[config.mk]
export PLATFORM = asap7
export DESIGN_NAME = oled_spi_streamer
export DESIGN_NICKNAME = d
export VERILOG_FILES = /design/src/rtl/oled_pkg.sv /design/src/rtl/spi_byte_tx.sv /design/src/rtl/oled_spi_streamer.sv
export SDC_FILE = /design/constraint.sdc
export NUM_CORES = 1
export LEC_CHECK = 0
export BUFFER_PORTS_ARGS = -buffer_cell BUFx2_ASAP7_75t_R
export CAP_MARGIN = 0
export CORE_MARGIN = 1
export CORE_UTILIZATION = 55
export CORNER = WC
export CTS_CLUSTER_SIZE = 25
export DETAILED_ROUTE_END_ITERATION = 6
export PLACE_DENSITY = 0.78
export SLEW_MARGIN = 30
export SYNTH_ARGS = -nofsm -noshare
export SYNTH_HDL_FRONTEND = slang
export SYNTH_SLANG_ARGS = --single-unit
[constraint.sdc]
# times in ps, capacitances in fF
create_clock -name clk -period 465 [get_ports clk]
set_input_delay 46.5 -clock clk [delete_from_list [all_inputs] [get_ports clk]]
set_output_delay 46.5 -clock clk [all_outputs]
set_load 0.5 [all_outputs]
[src/rtl/oled_pkg.sv]
// ============================================================================
// Module : oled_pkg
// Brief  : Shared types and constants for the SSD1306 SPI streamer: FSM state
//          encoding, the 25-byte init command list and the resync commands.
// Rev    : 1.0  initial release
// ============================================================================
`default_nettype none

package oled_pkg;

    typedef enum logic [3:0] {
        ST_RST_HOLD    = 4'd0,
        ST_PWR_WAIT    = 4'd1,
        ST_INIT_LOAD   = 4'd2,
        ST_INIT_SHIFT  = 4'd3,
        ST_INIT_NEXT   = 4'd4,
        ST_FETCH       = 4'd5,
        ST_DATA_SHIFT  = 4'd6,
        ST_DATA_NEXT   = 4'd7,
        ST_GAP         = 4'd8,
        ST_RSYNC_LOAD  = 4'd9,
        ST_RSYNC_SHIFT = 4'd10,
        ST_RSYNC_NEXT  = 4'd11
    } state_t;

    localparam int INIT_LEN    = 25;
    localparam int RESYNC_LEN  = 6;
    localparam int FRAME_BYTES = 1024;

    // Init list leaves the panel in horizontal addressing mode, display on.
    function automatic logic [7:0] init_rom(input logic [4:0] idx);
        logic [7:0] v;
        case (idx)
            5'd0:    v = 8'hAE;
            5'd1:    v = 8'hD5;
            5'd2:    v = 8'h80;
            5'd3:    v = 8'hA8;
            5'd4:    v = 8'h3F;
            5'd5:    v = 8'hD3;
            5'd6:    v = 8'h00;
            5'd7:    v = 8'h40;
            5'd8:    v = 8'h8D;
            5'd9:    v = 8'h14;
            5'd10:   v = 8'h20;
            5'd11:   v = 8'h00;
            5'd12:   v = 8'hA1;
            5'd13:   v = 8'hC8;
            5'd14:   v = 8'hDA;
            5'd15:   v = 8'h12;
            5'd16:   v = 8'h81;
            5'd17:   v = 8'hCF;
            5'd18:   v = 8'hD9;
            5'd19:   v = 8'hF1;
            5'd20:   v = 8'hDB;
            5'd21:   v = 8'h40;
            5'd22:   v = 8'hA4;
            5'd23:   v = 8'hA6;
            5'd24:   v = 8'hAF;
            default: v = 8'hE3;
        endcase
        return v;
    endfunction

    // Column range 0..127 then page range 0..7.
    function automatic logic [7:0] resync_cmd(input logic [2:0] idx);
        logic [7:0] v;
        case (idx)
            3'd0:    v = 8'h21;
            3'd1:    v = 8'h00;
            3'd2:    v = 8'h7F;
            3'd3:    v = 8'h22;
            3'd4:    v = 8'h00;
            3'd5:    v = 8'h07;
            default: v = 8'hE3;
        endcase
        return v;
    endfunction

endpackage

`default_nettype wire

[src/rtl/spi_byte_tx.sv]
// ============================================================================
// Module : spi_byte_tx
// Brief  : Mode-0 SPI byte shifter, MSB first; one byte takes 16*CLK_DIV clks.
// Rev    : 1.0  initial release
// ============================================================================
`default_nettype none

module spi_byte_tx #(
    parameter int CLK_DIV = 4
) (
    input  logic       clk,
    input  logic       rst,
    input  logic       i_start,
    input  logic [7:0] i_byte,
    output logic       o_sclk,
    output logic       o_mosi,
    output logic       o_done
);

    localparam int DIV_W = (CLK_DIV > 1) ? $clog2(CLK_DIV) : 1;

    logic             r_busy_q, w_busy_d;
    logic [DIV_W-1:0] r_div_q,  w_div_d;
    logic [3:0]       r_half_q, w_half_d;
    logic [7:0]       r_sh_q,   w_sh_d;
    logic             r_sclk_q, w_sclk_d;
    logic             r_done_q, w_done_d;

    always_comb begin
        w_busy_d = r_busy_q;
        w_div_d  = r_div_q;
        w_half_d = r_half_q;
        w_sh_d   = r_sh_q;
        w_sclk_d = r_sclk_q;
        w_done_d = 1'b0;
        if (!r_busy_q) begin
            if (i_start) begin
                w_busy_d = 1'b1;
                w_sh_d   = i_byte;
                w_div_d  = '0;
                w_half_d = 4'd0;
                w_sclk_d = 1'b0;
            end
        end else if (r_div_q == DIV_W'(CLK_DIV - 1)) begin
            w_div_d  = '0;
            w_half_d = r_half_q + 4'd1;
            if (!r_half_q[0]) begin
                w_sclk_d = 1'b1;
            end else begin
                // Falling edge: next bit goes out while sclk is low.
                w_sclk_d = 1'b0;
                w_sh_d   = {r_sh_q[6:0], 1'b0};
                if (r_half_q == 4'd15) begin
                    w_busy_d = 1'b0;
                    w_done_d = 1'b1;
                end
            end
        end else begin
            w_div_d = r_div_q + DIV_W'(1);
        end
    end

    always_ff @(posedge clk) begin
        if (rst) begin
            r_busy_q <= 1'b0;
            r_div_q  <= '0;
            r_half_q <= 4'd0;
            r_sh_q   <= 8'h00;
            r_sclk_q <= 1'b0;
            r_done_q <= 1'b0;
        end else begin
            r_busy_q <= w_busy_d;
            r_div_q  <= w_div_d;
            r_half_q <= w_half_d;
            r_sh_q   <= w_sh_d;
            r_sclk_q <= w_sclk_d;
            r_done_q <= w_done_d;
        end
    end

    assign o_sclk = r_sclk_q;
    assign o_mosi = r_sh_q[7];
    assign o_done = r_done_q;

endmodule

`default_nettype wire

[src/rtl/oled_spi_streamer.sv]
// ============================================================================
// Module : oled_spi_streamer
// Brief  : Resets and initialises a 128x64 SSD1306, then streams 1024-byte
//          frames fetched via byte_counter/data_to_send over 4-wire SPI.
//          Define OLED_FRAME_RESYNC_EN to prefix each frame with address cmds.
// Rev    : 1.0  initial release
// ============================================================================
`default_nettype none

module oled_spi_streamer #(
    parameter int CLK_DIV          = 4,
    parameter int RESET_CYCLES     = 1000,
    parameter int POWERUP_CYCLES   = 100000,
    parameter int FRAME_GAP_CYCLES = 0
) (
    input  logic       clk,
    input  logic       reset,
    output logic [9:0] byte_counter,
    input  logic [7:0] data_to_send,
    output logic       oled_sclk,
    output logic       oled_mosi,
    output logic       oled_cs_n,
    output logic       oled_dc,
    output logic       oled_res_n,
    output logic       frame_done,
    output logic       busy_init
);

    import oled_pkg::*;

    localparam int CNT_MAX_A = (RESET_CYCLES > POWERUP_CYCLES) ? RESET_CYCLES : POWERUP_CYCLES;
    localparam int CNT_MAX_B = (CNT_MAX_A > FRAME_GAP_CYCLES) ? CNT_MAX_A : FRAME_GAP_CYCLES;
    localparam int CNT_MAX   = (CNT_MAX_B > 2) ? CNT_MAX_B : 2;
    localparam int CNT_W     = $clog2(CNT_MAX);

`ifdef OLED_FRAME_RESYNC_EN
    localparam state_t c_frame_start = ST_RSYNC_LOAD;
`else
    localparam state_t c_frame_start = ST_FETCH;
`endif

    state_t           r_state_q, w_state_d;
    logic [CNT_W-1:0] r_cnt_q,   w_cnt_d;
    logic [4:0]       r_idx_q,   w_idx_d;
    logic [9:0]       r_bc_q,    w_bc_d;
    logic             r_cs_n_q,  w_cs_n_d;
    logic             r_dc_q,    w_dc_d;
    logic             r_res_n_q, w_res_n_d;
    logic             r_fdone_q, w_fdone_d;
    logic             r_binit_q, w_binit_d;
    logic             w_tx_start;
    logic [7:0]       w_tx_byte;
    logic             w_tx_done;

    always_comb begin
        w_state_d  = r_state_q;
        w_cnt_d    = '0;
        w_idx_d    = r_idx_q;
        w_bc_d     = r_bc_q;
        w_cs_n_d   = r_cs_n_q;
        w_dc_d     = r_dc_q;
        w_res_n_d  = r_res_n_q;
        w_fdone_d  = 1'b0;
        w_binit_d  = r_binit_q;
        w_tx_start = 1'b0;
        w_tx_byte  = 8'h00;
        case (r_state_q)
            ST_RST_HOLD: begin
                if (r_cnt_q == CNT_W'(RESET_CYCLES - 1)) begin
                    w_res_n_d = 1'b1;
                    w_state_d = ST_PWR_WAIT;
                end else begin
                    w_cnt_d = r_cnt_q + CNT_W'(1);
                end
            end
            ST_PWR_WAIT: begin
                if (r_cnt_q == CNT_W'(POWERUP_CYCLES - 1)) w_state_d = ST_INIT_LOAD;
                else w_cnt_d = r_cnt_q + CNT_W'(1);
            end
            ST_INIT_LOAD: begin
                w_cs_n_d   = 1'b0;
                w_dc_d     = 1'b0;
                w_tx_start = 1'b1;
                w_tx_byte  = init_rom(r_idx_q);
                w_state_d  = ST_INIT_SHIFT;
            end
            ST_INIT_SHIFT: if (w_tx_done) w_state_d = ST_INIT_NEXT;
            ST_INIT_NEXT: begin
                if (r_idx_q == 5'(INIT_LEN - 1)) begin
                    w_binit_d = 1'b0;
                    w_idx_d   = 5'd0;
                    w_state_d = c_frame_start;
                end else begin
                    w_idx_d   = r_idx_q + 5'd1;
                    w_state_d = ST_INIT_LOAD;
                end
            end
            // Index was updated on entry; the two-cycle wait covers the
            // controller's registered lookup before data_to_send is captured.
            ST_FETCH: begin
                w_cs_n_d = 1'b0;
                w_dc_d   = 1'b1;
                if (r_cnt_q == CNT_W'(1)) begin
                    w_tx_start = 1'b1;
                    w_tx_byte  = data_to_send;
                    w_state_d  = ST_DATA_SHIFT;
                end else begin
                    w_cnt_d = r_cnt_q + CNT_W'(1);
                end
            end
            ST_DATA_SHIFT: if (w_tx_done) w_state_d = ST_DATA_NEXT;
            ST_DATA_NEXT: begin
                if (r_bc_q == 10'(FRAME_BYTES - 1)) begin
                    w_fdone_d = 1'b1;
                    w_bc_d    = 10'd0;
                    if (FRAME_GAP_CYCLES > 0) begin
                        w_cs_n_d  = 1'b1;
                        w_state_d = ST_GAP;
                    end else begin
                        w_state_d = c_frame_start;
                    end
                end else begin
                    w_bc_d    = r_bc_q + 10'd1;
                    w_state_d = ST_FETCH;
                end
            end
            ST_GAP: begin
                if (r_cnt_q == CNT_W'(FRAME_GAP_CYCLES - 1)) begin
                    w_cs_n_d  = 1'b0;
                    w_state_d = c_frame_start;
                end else begin
                    w_cnt_d = r_cnt_q + CNT_W'(1);
                end
            end
`ifdef OLED_FRAME_RESYNC_EN
            ST_RSYNC_LOAD: begin
                w_cs_n_d   = 1'b0;
                w_dc_d     = 1'b0;
                w_tx_start = 1'b1;
                w_tx_byte  = resync_cmd(r_idx_q[2:0]);
                w_state_d  = ST_RSYNC_SHIFT;
            end
            ST_RSYNC_SHIFT: if (w_tx_done) w_state_d = ST_RSYNC_NEXT;
            ST_RSYNC_NEXT: begin
                if (r_idx_q == 5'(RESYNC_LEN - 1)) begin
                    w_idx_d   = 5'd0;
                    w_state_d = ST_FETCH;
                end else begin
                    w_idx_d   = r_idx_q + 5'd1;
                    w_state_d = ST_RSYNC_LOAD;
                end
            end
`endif
            default: w_state_d = ST_RST_HOLD;
        endcase
    end

    always_ff @(posedge clk) begin
        if (reset) begin
            r_state_q <= ST_RST_HOLD;
            r_cnt_q   <= '0;
            r_idx_q   <= 5'd0;
            r_bc_q    <= 10'd0;
            r_cs_n_q  <= 1'b1;
            r_dc_q    <= 1'b0;
            r_res_n_q <= 1'b0;
            r_fdone_q <= 1'b0;
            r_binit_q <= 1'b1;
        end else begin
            r_state_q <= w_state_d;
            r_cnt_q   <= w_cnt_d;
            r_idx_q   <= w_idx_d;
            r_bc_q    <= w_bc_d;
            r_cs_n_q  <= w_cs_n_d;
            r_dc_q    <= w_dc_d;
            r_res_n_q <= w_res_n_d;
            r_fdone_q <= w_fdone_d;
            r_binit_q <= w_binit_d;
        end
    end

    spi_byte_tx #(
        .CLK_DIV (CLK_DIV)
    ) u_tx (
        .clk     (clk),
        .rst     (reset),
        .i_start (w_tx_start),
        .i_byte  (w_tx_byte),
        .o_sclk  (oled_sclk),
        .o_mosi  (oled_mosi),
        .o_done  (w_tx_done)
    );

    assign byte_counter = r_bc_q;
    assign oled_cs_n    = r_cs_n_q;
    assign oled_dc      = r_dc_q;
    assign oled_res_n   = r_res_n_q;
    assign frame_done   = r_fdone_q;
    assign busy_init    = r_binit_q;

endmodule

`default_nettype wire

==> results of run 1 <==
metal layers:
layer / vias up / global-route usage (%) / routed length, um
M1: 1582 / - / -
M2: 2085 / 18.5 / 354
M3: 201 / 17.3 / 471
M4: 23 / 2.76 / 68
M5: 0 / 2.03 / 20
M6: 0 / 0 / 0
M7: - / 0 / 0
timing repair:
item,in CTS,in global routing
setup buffers,6,6
hold endpoints to repair,2,1
gates resized for setup,0,17
endpoints found under the setup margin,14,34
hold buffers,1,1
pin swaps,4,10
worst max-delay path, cell delays in order (launching register included):
cell and delay, ps:
DFFHQNx1_ASAP7_75t_R 113, BUFx3_ASAP7_75t_R 43, NAND2x2_ASAP7_75t_R 20, OA21x2_ASAP7_75t_R 41, OR4x2_ASAP7_75t_R 81, INVx4_ASAP7_75t_R 19
AO21x1_ASAP7_75t_R 36, AND5x1_ASAP7_75t_R 63, OA211x2_ASAP7_75t_R 40
stage by stage:
stage               utilization [%]  instance area, um^2  std cells  hold WS (ps)  setup TNS [ps]
global route                   67.9                 61.0        566          1.98            -349
CTS                            66.9                 60.1        560          2.80           -36.1
detailed placement             63.7                 57.3        537          94.3           -3.60
global placement               63.7                 57.3        537          94.4               0
floorplan                         -                 50.6        401          89.8            -131
finish                         67.9                 61.0        566          9.12            -125
final cells by class:
class	instances	area, um^2	area share [%]
Multi-Input combinational cell	266	27.9	45.7
Sequential cell	64	18.7	30.6
Timing Repair Buffer	105	8.09	13.3
Inverter	45	2.13	3.49
Tap cell	70	2.04	3.35
Clock buffer	13	1.94	3.18
Clock inverter	3	0.277	0.454
power by group:
part / internal (W) / total, W / switching, W
sequential: 0.000130 / 0.000132 / 0.00000154
combinational: 0.0000131 / 0.0000263 / 0.0000125
clock: 0.0000660 / 0.000116 / 0.0000502
kinds of logic after synthesis:
kind of cell | Yosys count | synth area share [%]
compound gates | 90 | 21.4
flops | 64 | 37.1
buf+inv | 71 | 8.11
xor+xnor | 8 | 2.55
simple gates | 168 | 30.8
path summary, 6_finish.rpt:
kind                     from                to  slack (ps)  cells after the start
min reg2reg  u_tx.r_half_q[0]  u_tx.r_half_q[0]          97                      1
min                     reset   u_tx.r_div_q[0]           9                      3
max              r_state_q[0]              flop         -18                      8
max reg2reg      r_state_q[0]              flop         -18                      8
cells in the final DEF (no fill, tap or decap), drive strengths merged:
cell type	count
XOR2	4
AO211	2
AO221	10
AND4	7
AND5	6
OA211	7
AOI211	2
AOI22	1
BUF	118
AO21	19
AO31	1
AOI21	11
INV	48
OA33	1
NOR2	9
OAI21	9
OR2	15
OR5	4
AO22	2
XNOR2	4
OA31	2
NOR3	4
AO32	5
OA21	17
OR4	8
DFFHQN	64
AND2	19
OAI22	1
NAND2	34
AND3	35
OR3	27
==> metrics, run 1 <==
Least-Margin Pin Slew=122 ps; antenna cells=0; cell leakage power=900 nW; Post-synth ARST share=0%; Slew Limit Fails=0; layout cell share with drive strength beyond 1=40.9%; pre-CTS worst setup slack=-1.91 ps; clock net sink count=64; Power Total=0.000274 W; Antenna Nets Post-Route=0; Wirelength per Cell=1.62 um; iteration count of the initial detailed-routing pass=4; class of the most critical hold timing path=input pin to flop; standard cell core area=89.8 um^2; number of nets in the layout=501; synthesized area divided by synthesized cell count=0.125 um^2; share of Yosys cell area claimed by the top area cell type=37.1%; clock buffers created by TritonCTS=9; critical path endpoint category=flop; worst skew pair latency=99 ps; top cells by count, synth=64 x DFFHQNx1_ASAP7_75t_R, 41 x INVx1_ASAP7_75t_R, 35 x AND3x1_ASAP7_75t_R; startpoint-to-endpoint class of the critical path=flop to flop; fillers=461; number of buffers added on ports=26; CTS tree=built; Synth area leader=DFFHQNx1_ASAP7_75t_R; Initial Utilization=56.0%; Iter 0 DRT Violations=67; overall die area=134 um^2; maximum number of pins on one net before global-route repair=24; Detail Placement HPWL=688 um; peak clock frequency supported by timing=2070 MHz; setup skew after layout=11.7 ps; area of the mapped netlist=50.3 um^2; max cap viols=0; global-route wire length before repair=1510 um; RSZ-0062 raised after global routing=yes; global route total overflow=0; Ports=27; count of standard-cell rows=35; area grow syn2layout=21.3%; most frequently used cell type in the post-synthesis netlist=DFFHQNx1_ASAP7_75t_R; Final Hold Vio Count=0; synthesized instance count=401; arrival time at the worst endpoint=558 ps; min setup slack post-route=-18.3 ps; final routed wirelength across all metal layers=915 um; height of the chip=11.6 um; maximum clock insertion buffer count=2; count of yosys warnings during synthesis=1; H-tree levels=3; run status=finished, violations left; Synth cell types=37; via count of the first global-routing pass=3586; prevailing post-synth register cell=DFFHQNx1_ASAP7_75t_R; synth top area cells=DFFHQNx1_ASAP7_75t_R 37%, AND3x1_ASAP7_75t_R 6.1%, NAND2x1_ASAP7_75t_R 5.9%; horizontal extent of the die=11.6 um; maximum resistive drop on vdd=2.38 mV; buffer type at the clock tree root=BUFx2_ASAP7_75t_R; critical path data required time=540 ps; Total GRT Usage=8.37%; via/cell ratio=6.87; Clock Pin Slew Worst Setup and Hold Paths=61 ps; pwr/cell area=4490 nW/um^2; Worst Setup Start Kind=flop; final critical path time including I/O delays and setup=483 ps; synthesis-stage register bit count=64; violations in the final reports=negative setup slack; syn nets=411; final worst path period share=104%; maximum fanout along the worst path=6; final weighted congestion of routability-driven global placement=0.559; number of remaining DRC errors=0; worst rel slew slack=61.9%; share of synthesized area occupied by flip-flops and latches=37.1%; total via count after detailed routing=3891; Setup violations, final=14
(Power assumes the default switching activity.)
==> run 2: changes to the inputs <==
--- a/config.mk
+++ b/config.mk
@@ -15,2 +15,3 @@
 export PLACE_DENSITY = 0.78
+export SETUP_SLACK_MARGIN = 50.0
 export SLEW_MARGIN = 30
==> constraint.sdc (replaced) <==
# times in ps, capacitances in fF
create_clock -name clk -period 465 [get_ports clk]
set_input_delay 23.25 -clock clk [delete_from_list [all_inputs] [get_ports clk]]
set_output_delay 23.25 -clock clk [all_outputs]
set_load 0.5 [all_outputs]
==> metrics, run 2 (synthesis gave the netlist of run 1 again) <==
Ports=27; Register Area=18.7 um^2; worst skew pair latency=99 ps; global route total overflow=0; number of nets in the layout=501; height of the chip=11.6 um; layout cell share with drive strength beyond 1=41.9%; min setup slack post-route=-3.66 ps; Iter 0 DRT Violations=110; most frequent cells in the layout=89 x BUFx2_ASAP7_75t_R, 64 x DFFHQNx1_ASAP7_75t_R, 38 x INVx1_ASAP7_75t_R; final hold slack=5.79 ps; launch instance of the worst register-to-register path=r_state_q[1]; sum of negative setup slack=-13.9 ps; Slew Limit Fails=0; antenna cells=0; final weighted congestion of routability-driven global placement=0.525; global-route wire length before repair=1590 um; most frequent standard cell in the layout excluding fill and tap cells=BUFx2_ASAP7_75t_R; setup slack of the most critical reg-to-reg path=-4 ps; Worst Hold Launch=data_to_send[0]; fraction of M4 tracks used by global routing=2.41%; violations in the final reports=negative setup slack; via count of the first global-routing pass=3656; Detail Placement HPWL=683 um; area grow syn2layout=21.8%; startpoint-to-endpoint class of the critical path=flop to flop; Least-Margin Pin Slew=166 ps; RSZ-0062 raised after global routing=yes; peak clock frequency supported by timing=2130 MHz; Reg2Reg Depth=7; Setup violations, final=5; M3 routing resource usage after global routing=18.1%; slowest cell delay on critical path=108 ps; cell leakage power=909 nW; clock net sink count=64; maximum fanout along the worst path=8; total via count after detailed routing=3939; Antenna Nets Post-Route=0; cell with the largest stage delay on the worst path=DFFHQNx1_ASAP7_75t_R; arrival time at the worst endpoint=544 ps; Hold Crit Endpoint=u_tx.r_sh_q[0]; GR Util M2=19.9%; CTS tree=built; maximum clock insertion buffer count=2; pwr/cell area=4260 nW/um^2; worst rel slew slack=48.0%; final critical path time including I/O delays and setup=469 ps; Final Hold Vio Count=0; count of standard-cell rows=35; horizontal extent of the die=11.6 um; max cap viols=0; run status=finished, violations left; final worst path period share=101%; maximum number of pins on one net before global-route repair=25; Worst Setup Start Kind=flop; iteration count of the initial detailed-routing pass=4; number of buffers added on ports=26; overall die area=134 um^2; post-route core utilization=68.2%; maximum resistive drop on vdd=2.58 mV; buffer type at the clock tree root=BUFx2_ASAP7_75t_R; Clock Pin Slew Worst Setup and Hold Paths=52 ps; via/cell ratio=6.96; setup skew after layout=10.7 ps; Wirelength per Cell=1.70 um; critical path endpoint category=flop; H-tree levels=3; standard cell core area=89.8 um^2; fillers=458; clock buffers created by TritonCTS=9; critical path data required time=540 ps; pre-CTS worst setup slack=-0.675 ps; Total GRT Usage=8.89%; worst-path cell chain=AND2x2, AND3x1, OR4x2, INVx4, AO21x1, AND5x1, OA211x2; footprint of the multi-input gates=28.3 um^2; Initial Utilization=56.0%; WHS Path Cells=4; most used routing layer in global routing=M2; final routed wirelength across all metal layers=965 um; number of remaining DRC errors=0; class of the most critical hold timing path=input pin to flop
## run 2: cell types whose count changed in the layout (fill, tap and decap cells not counted), sizes merged
cell / change
BUF: -2
NOR2: +2
## run 2: per-stage QoR
stage               cells  instance area [um^2]  power, W
global placement      520                  56.3  0.000160
global route          566                  61.3  0.000268
CTS                   563                  60.9  0.000261
floorplan             401                  51.0  0.000156
finish                566                  61.3  0.000261
detailed placement    520                  56.3  0.000160
## run 2: metal layers
layer	wire length, um	vias up
M1	-	1584
M2	357	2093
M3	494	228
M4	84	34
M5	28	0
M6	0	0
M7	0	-
## run 2: power by group
part           total (W)  internal (W)  switching [W]
clock network   0.000103     0.0000528      0.0000500
logic          0.0000268     0.0000124      0.0000137
registers       0.000131      0.000130     0.00000140
## run 2: final cells by class
class                           instances  share of cell area [%]
Inverter                               45                    3.52
Multi-Input combinational cell        268                    46.2
Clock buffer                           13                    2.64
Sequential cell                        64                    30.5
Tap cell                               70                    3.33
Clock inverter                          3                   0.523
Timing Repair Buffer                  103                    13.3
## run 2: what timing repair did
action | 4_1_cts | 5_1_grt
gates cloned | 2 | 0
hold buffers | 7 | 0
setup buffers | 18 | 3
resized for setup | 17 | 9
pin swaps | 14 | 6
setup endpoints to repair | 40 | 46
endpoints found under the hold margin | 7 | 0
## run 2: worst max-delay path, delay by kind of cell (launching register included)
family / cells / cell delay, ps
simple gates: 4 / 240
flops: 1 / 108
compound gates: 2 / 75
buf+inv: 1 / 22
## run 2: worst max-delay path by stage
| stage | endpoint | start | slack (ps) |
|---|---|---|---|
| CTS | byte_counter[8] | r_state_q[0] | -2 |
| detailed placement | u_tx.r_sh_q[3] | r_state_q[0] | -0.7 |
| global route | flop | r_state_q[0] | -16 |
| floorplan | r_cnt_q[16] | r_cnt_q[0] | -37 |
| global placement | u_tx.r_sh_q[5] | r_state_q[0] | 4 |
| finish | flop | r_state_q[1] | -4 |
==> run 3: changes to the inputs <==
ABC_AREA = 1   (was unset)
==> metrics, run 3 <==
post-route core utilization=69.5%; global route total overflow=0; final non-filler cell total=711; via/cell ratio=6.09; Register Area=18.7 um^2; footprint of the multi-input gates=38.0 um^2; synthesized instance count=506; pwr/cell area=3710 nW/um^2; total via count after detailed routing=4328; final routed wirelength across all metal layers=1060 um; maximum fanout along the worst path=6; height of the chip=12.5 um; most frequent cells in the layout=112 x BUFx2_ASAP7_75t_R, 65 x INVx1_ASAP7_75t_R, 64 x NOR2x1_ASAP7_75t_R, 64 x NAND2x1_ASAP7_75t_R, 64 x DFFHQNx1_ASAP7_75t_R; overall die area=156 um^2; Final Hold Vio Count=0; Slew Limit Fails=0; share of Yosys cell area claimed by the top area cell type=30.7%; iteration count of the initial detailed-routing pass=3; Clock Pin Slew Worst Setup and Hold Paths=52 ps; RSZ-0062 raised after global routing=yes; Post-synth ARST share=0%; critical path endpoint category=flop; sum of negative setup slack=0 ps; Iter 0 DRT Violations=88; horizontal extent of the die=12.5 um; cell leakage power=1080 nW; maximum resistive drop on vdd=2.21 mV; startpoint-to-endpoint class of the critical path=flop to flop; M3 wire length=544 um; layout cell share with drive strength beyond 1=37.3%; final worst path period share=95.7%; Synth area leader=DFFHQNx1_ASAP7_75t_R; worst rel slew slack=44.3%; via count of the first global-routing pass=4187; most frequently used cell type in the post-synthesis netlist=NAND2x1_ASAP7_75t_R; worst skew pair latency=96 ps; final critical path time including I/O delays and setup=445 ps; Detail Placement HPWL=776 um; syn nets=516; peak clock frequency supported by timing=2250 MHz; number of nets in the layout=640; sum of routed wire segments on M2=410 um; antenna cells=0; area of the mapped netlist=60.7 um^2; Setup violations, final=0; Cells after DPL=623; class of the most critical hold timing path=input pin to flop; number of remaining DRC errors=0; global-route wire length before repair=1810 um; Least-Margin Pin Slew=178 ps; number of buffers added on ports=26; Initial Utilization=56.5%; area grow syn2layout=23.1%; prevailing post-synth register cell=DFFHQNx1_ASAP7_75t_R; Ports=27; synth top area cells=DFFHQNx1_ASAP7_75t_R 31%, NAND2x1_ASAP7_75t_R 11%, NOR2x1_ASAP7_75t_R 9.9%; clock buffers created by TritonCTS=9; Total GRT Usage=8.90%; Worst Setup Start Kind=flop; maximum number of pins on one net before global-route repair=17; run status=finished clean; setup skew after layout=10.5 ps; buffer type at the clock tree root=BUFx2_ASAP7_75t_R; Power Total=0.000277 W; Antenna Nets Post-Route=0; arrival time at the worst endpoint=516 ps; final weighted congestion of routability-driven global placement=0.544; H-tree levels=3; routed wl M4=79 um; top cells by count, synth=74 x NAND2x1_ASAP7_75t_R, 69 x NOR2x1_ASAP7_75t_R, 68 x INVx1_ASAP7_75t_R; standard cell core area=107 um^2; Synth cell types=33; synthesis-stage register bit count=64; count of standard-cell rows=38; CTS tree=built; maximum clock insertion buffer count=2; clock net sink count=64; Wirelength per Cell=1.49 um; max cap viols=0; count of yosys warnings during synthesis=1; most frequent standard cell in the layout excluding fill and tap cells=BUFx2_ASAP7_75t_R; share of synthesized area occupied by flip-flops and latches=30.7%; critical path data required time=536 ps; synthesized area divided by synthesized cell count=0.120 um^2; fillers=512
## run 3: layer usage
metal  part of all wire (%)  track usage, %  vias up
M4                      7.5            2.50       23
M5                      2.2            2.45        0
M2                       39            20.0     2279
M6                        0               0        0
M1                        -               -     1845
M7                        0               0        -
M3                       51            18.4      181
## run 3: kinds of logic (layout without fill, tap and decap cells)
kind of cell / Yosys count / after routing / synth area share, %
AND/OR/NAND/NOR: 234 / 234 / 39.0
AO/OA/AOI/OAI: 104 / 104 / 18.9
buffers and inverters: 94 / 223 / 8.67
flip-flops: 64 / 64 / 30.7
XOR/XNOR: 10 / 10 / 2.67
## run 3: path summary, 6_finish.rpt
| check | start | end | slack [ps] | cells after the start |
|---|---|---|---|---|
| worst max-delay path | r_state_q[1] | flop | 20 | 10 |
| worst min-delay path | data_to_send[7] | u_tx.r_sh_q[7] | 20 | 6 |
| worst max register to register | r_state_q[1] | flop | 20 | 10 |
| worst min register to register | u_tx.r_sh_q[7] | u_tx.r_sh_q[7] | 76 | 1 |
## run 3: report_power, final
group / internal, W / switching, W
sequential: 0.000132 / 0.00000291
clock: 0.0000392 / 0.0000442
combinational: 0.0000277 / 0.0000297
total: 0.000199 / 0.0000769
## run 3: final cells by class
class | count | area share [%]
well taps | 76 | 2.97
inverters | 73 | 4.55
multi-input cells | 348 | 50.9
flip-flops and latches | 64 | 25.0
clock inverters | 1 | 0.0975
repair buffers | 134 | 14.6
clock buffers | 15 | 1.93
## run 3: through the flow
| stage | worst slack [ps] | hold slack (ps) | instance area (um^2) |
|---|---|---|---|
| after detailed placement | 0.436 | 77.3 | 66.2 |
| after global routing | 5.22 | 13.6 | 74.7 |
| final | 20.0 | 20.0 | 74.7 |
| after CTS | 18.0 | 1.72 | 73.1 |
| after floorplan | -17.3 | 49.3 | 61.3 |
| after global placement | 6.24 | 76.9 | 66.2 |
## run 3: repair_timing
action,in CTS,in global routing
pin swaps,43,19
setup buffers,43,11
gates cloned,2,0
hold endpoints to repair,9,7
endpoints found under the setup margin,42,43
gates resized for setup,25,10
hold buffers,9,7
## run 3: critical path: stages, from the launching register on
cell                  delay (ps)
DFFHQNx1_ASAP7_75t_R         111
NAND2x2_ASAP7_75t_R           40
NOR2x2_ASAP7_75t_R            42
BUFx3_ASAP7_75t_R             43
OAI21x1_ASAP7_75t_R           26
NOR2x2_ASAP7_75t_R            34
AOI21x1_ASAP7_75t_R           26
NAND2x1_ASAP7_75t_R           19
NOR2x1_ASAP7_75t_R            31
OAI21x1_ASAP7_75t_R           26
NAND2x2_ASAP7_75t_R           18
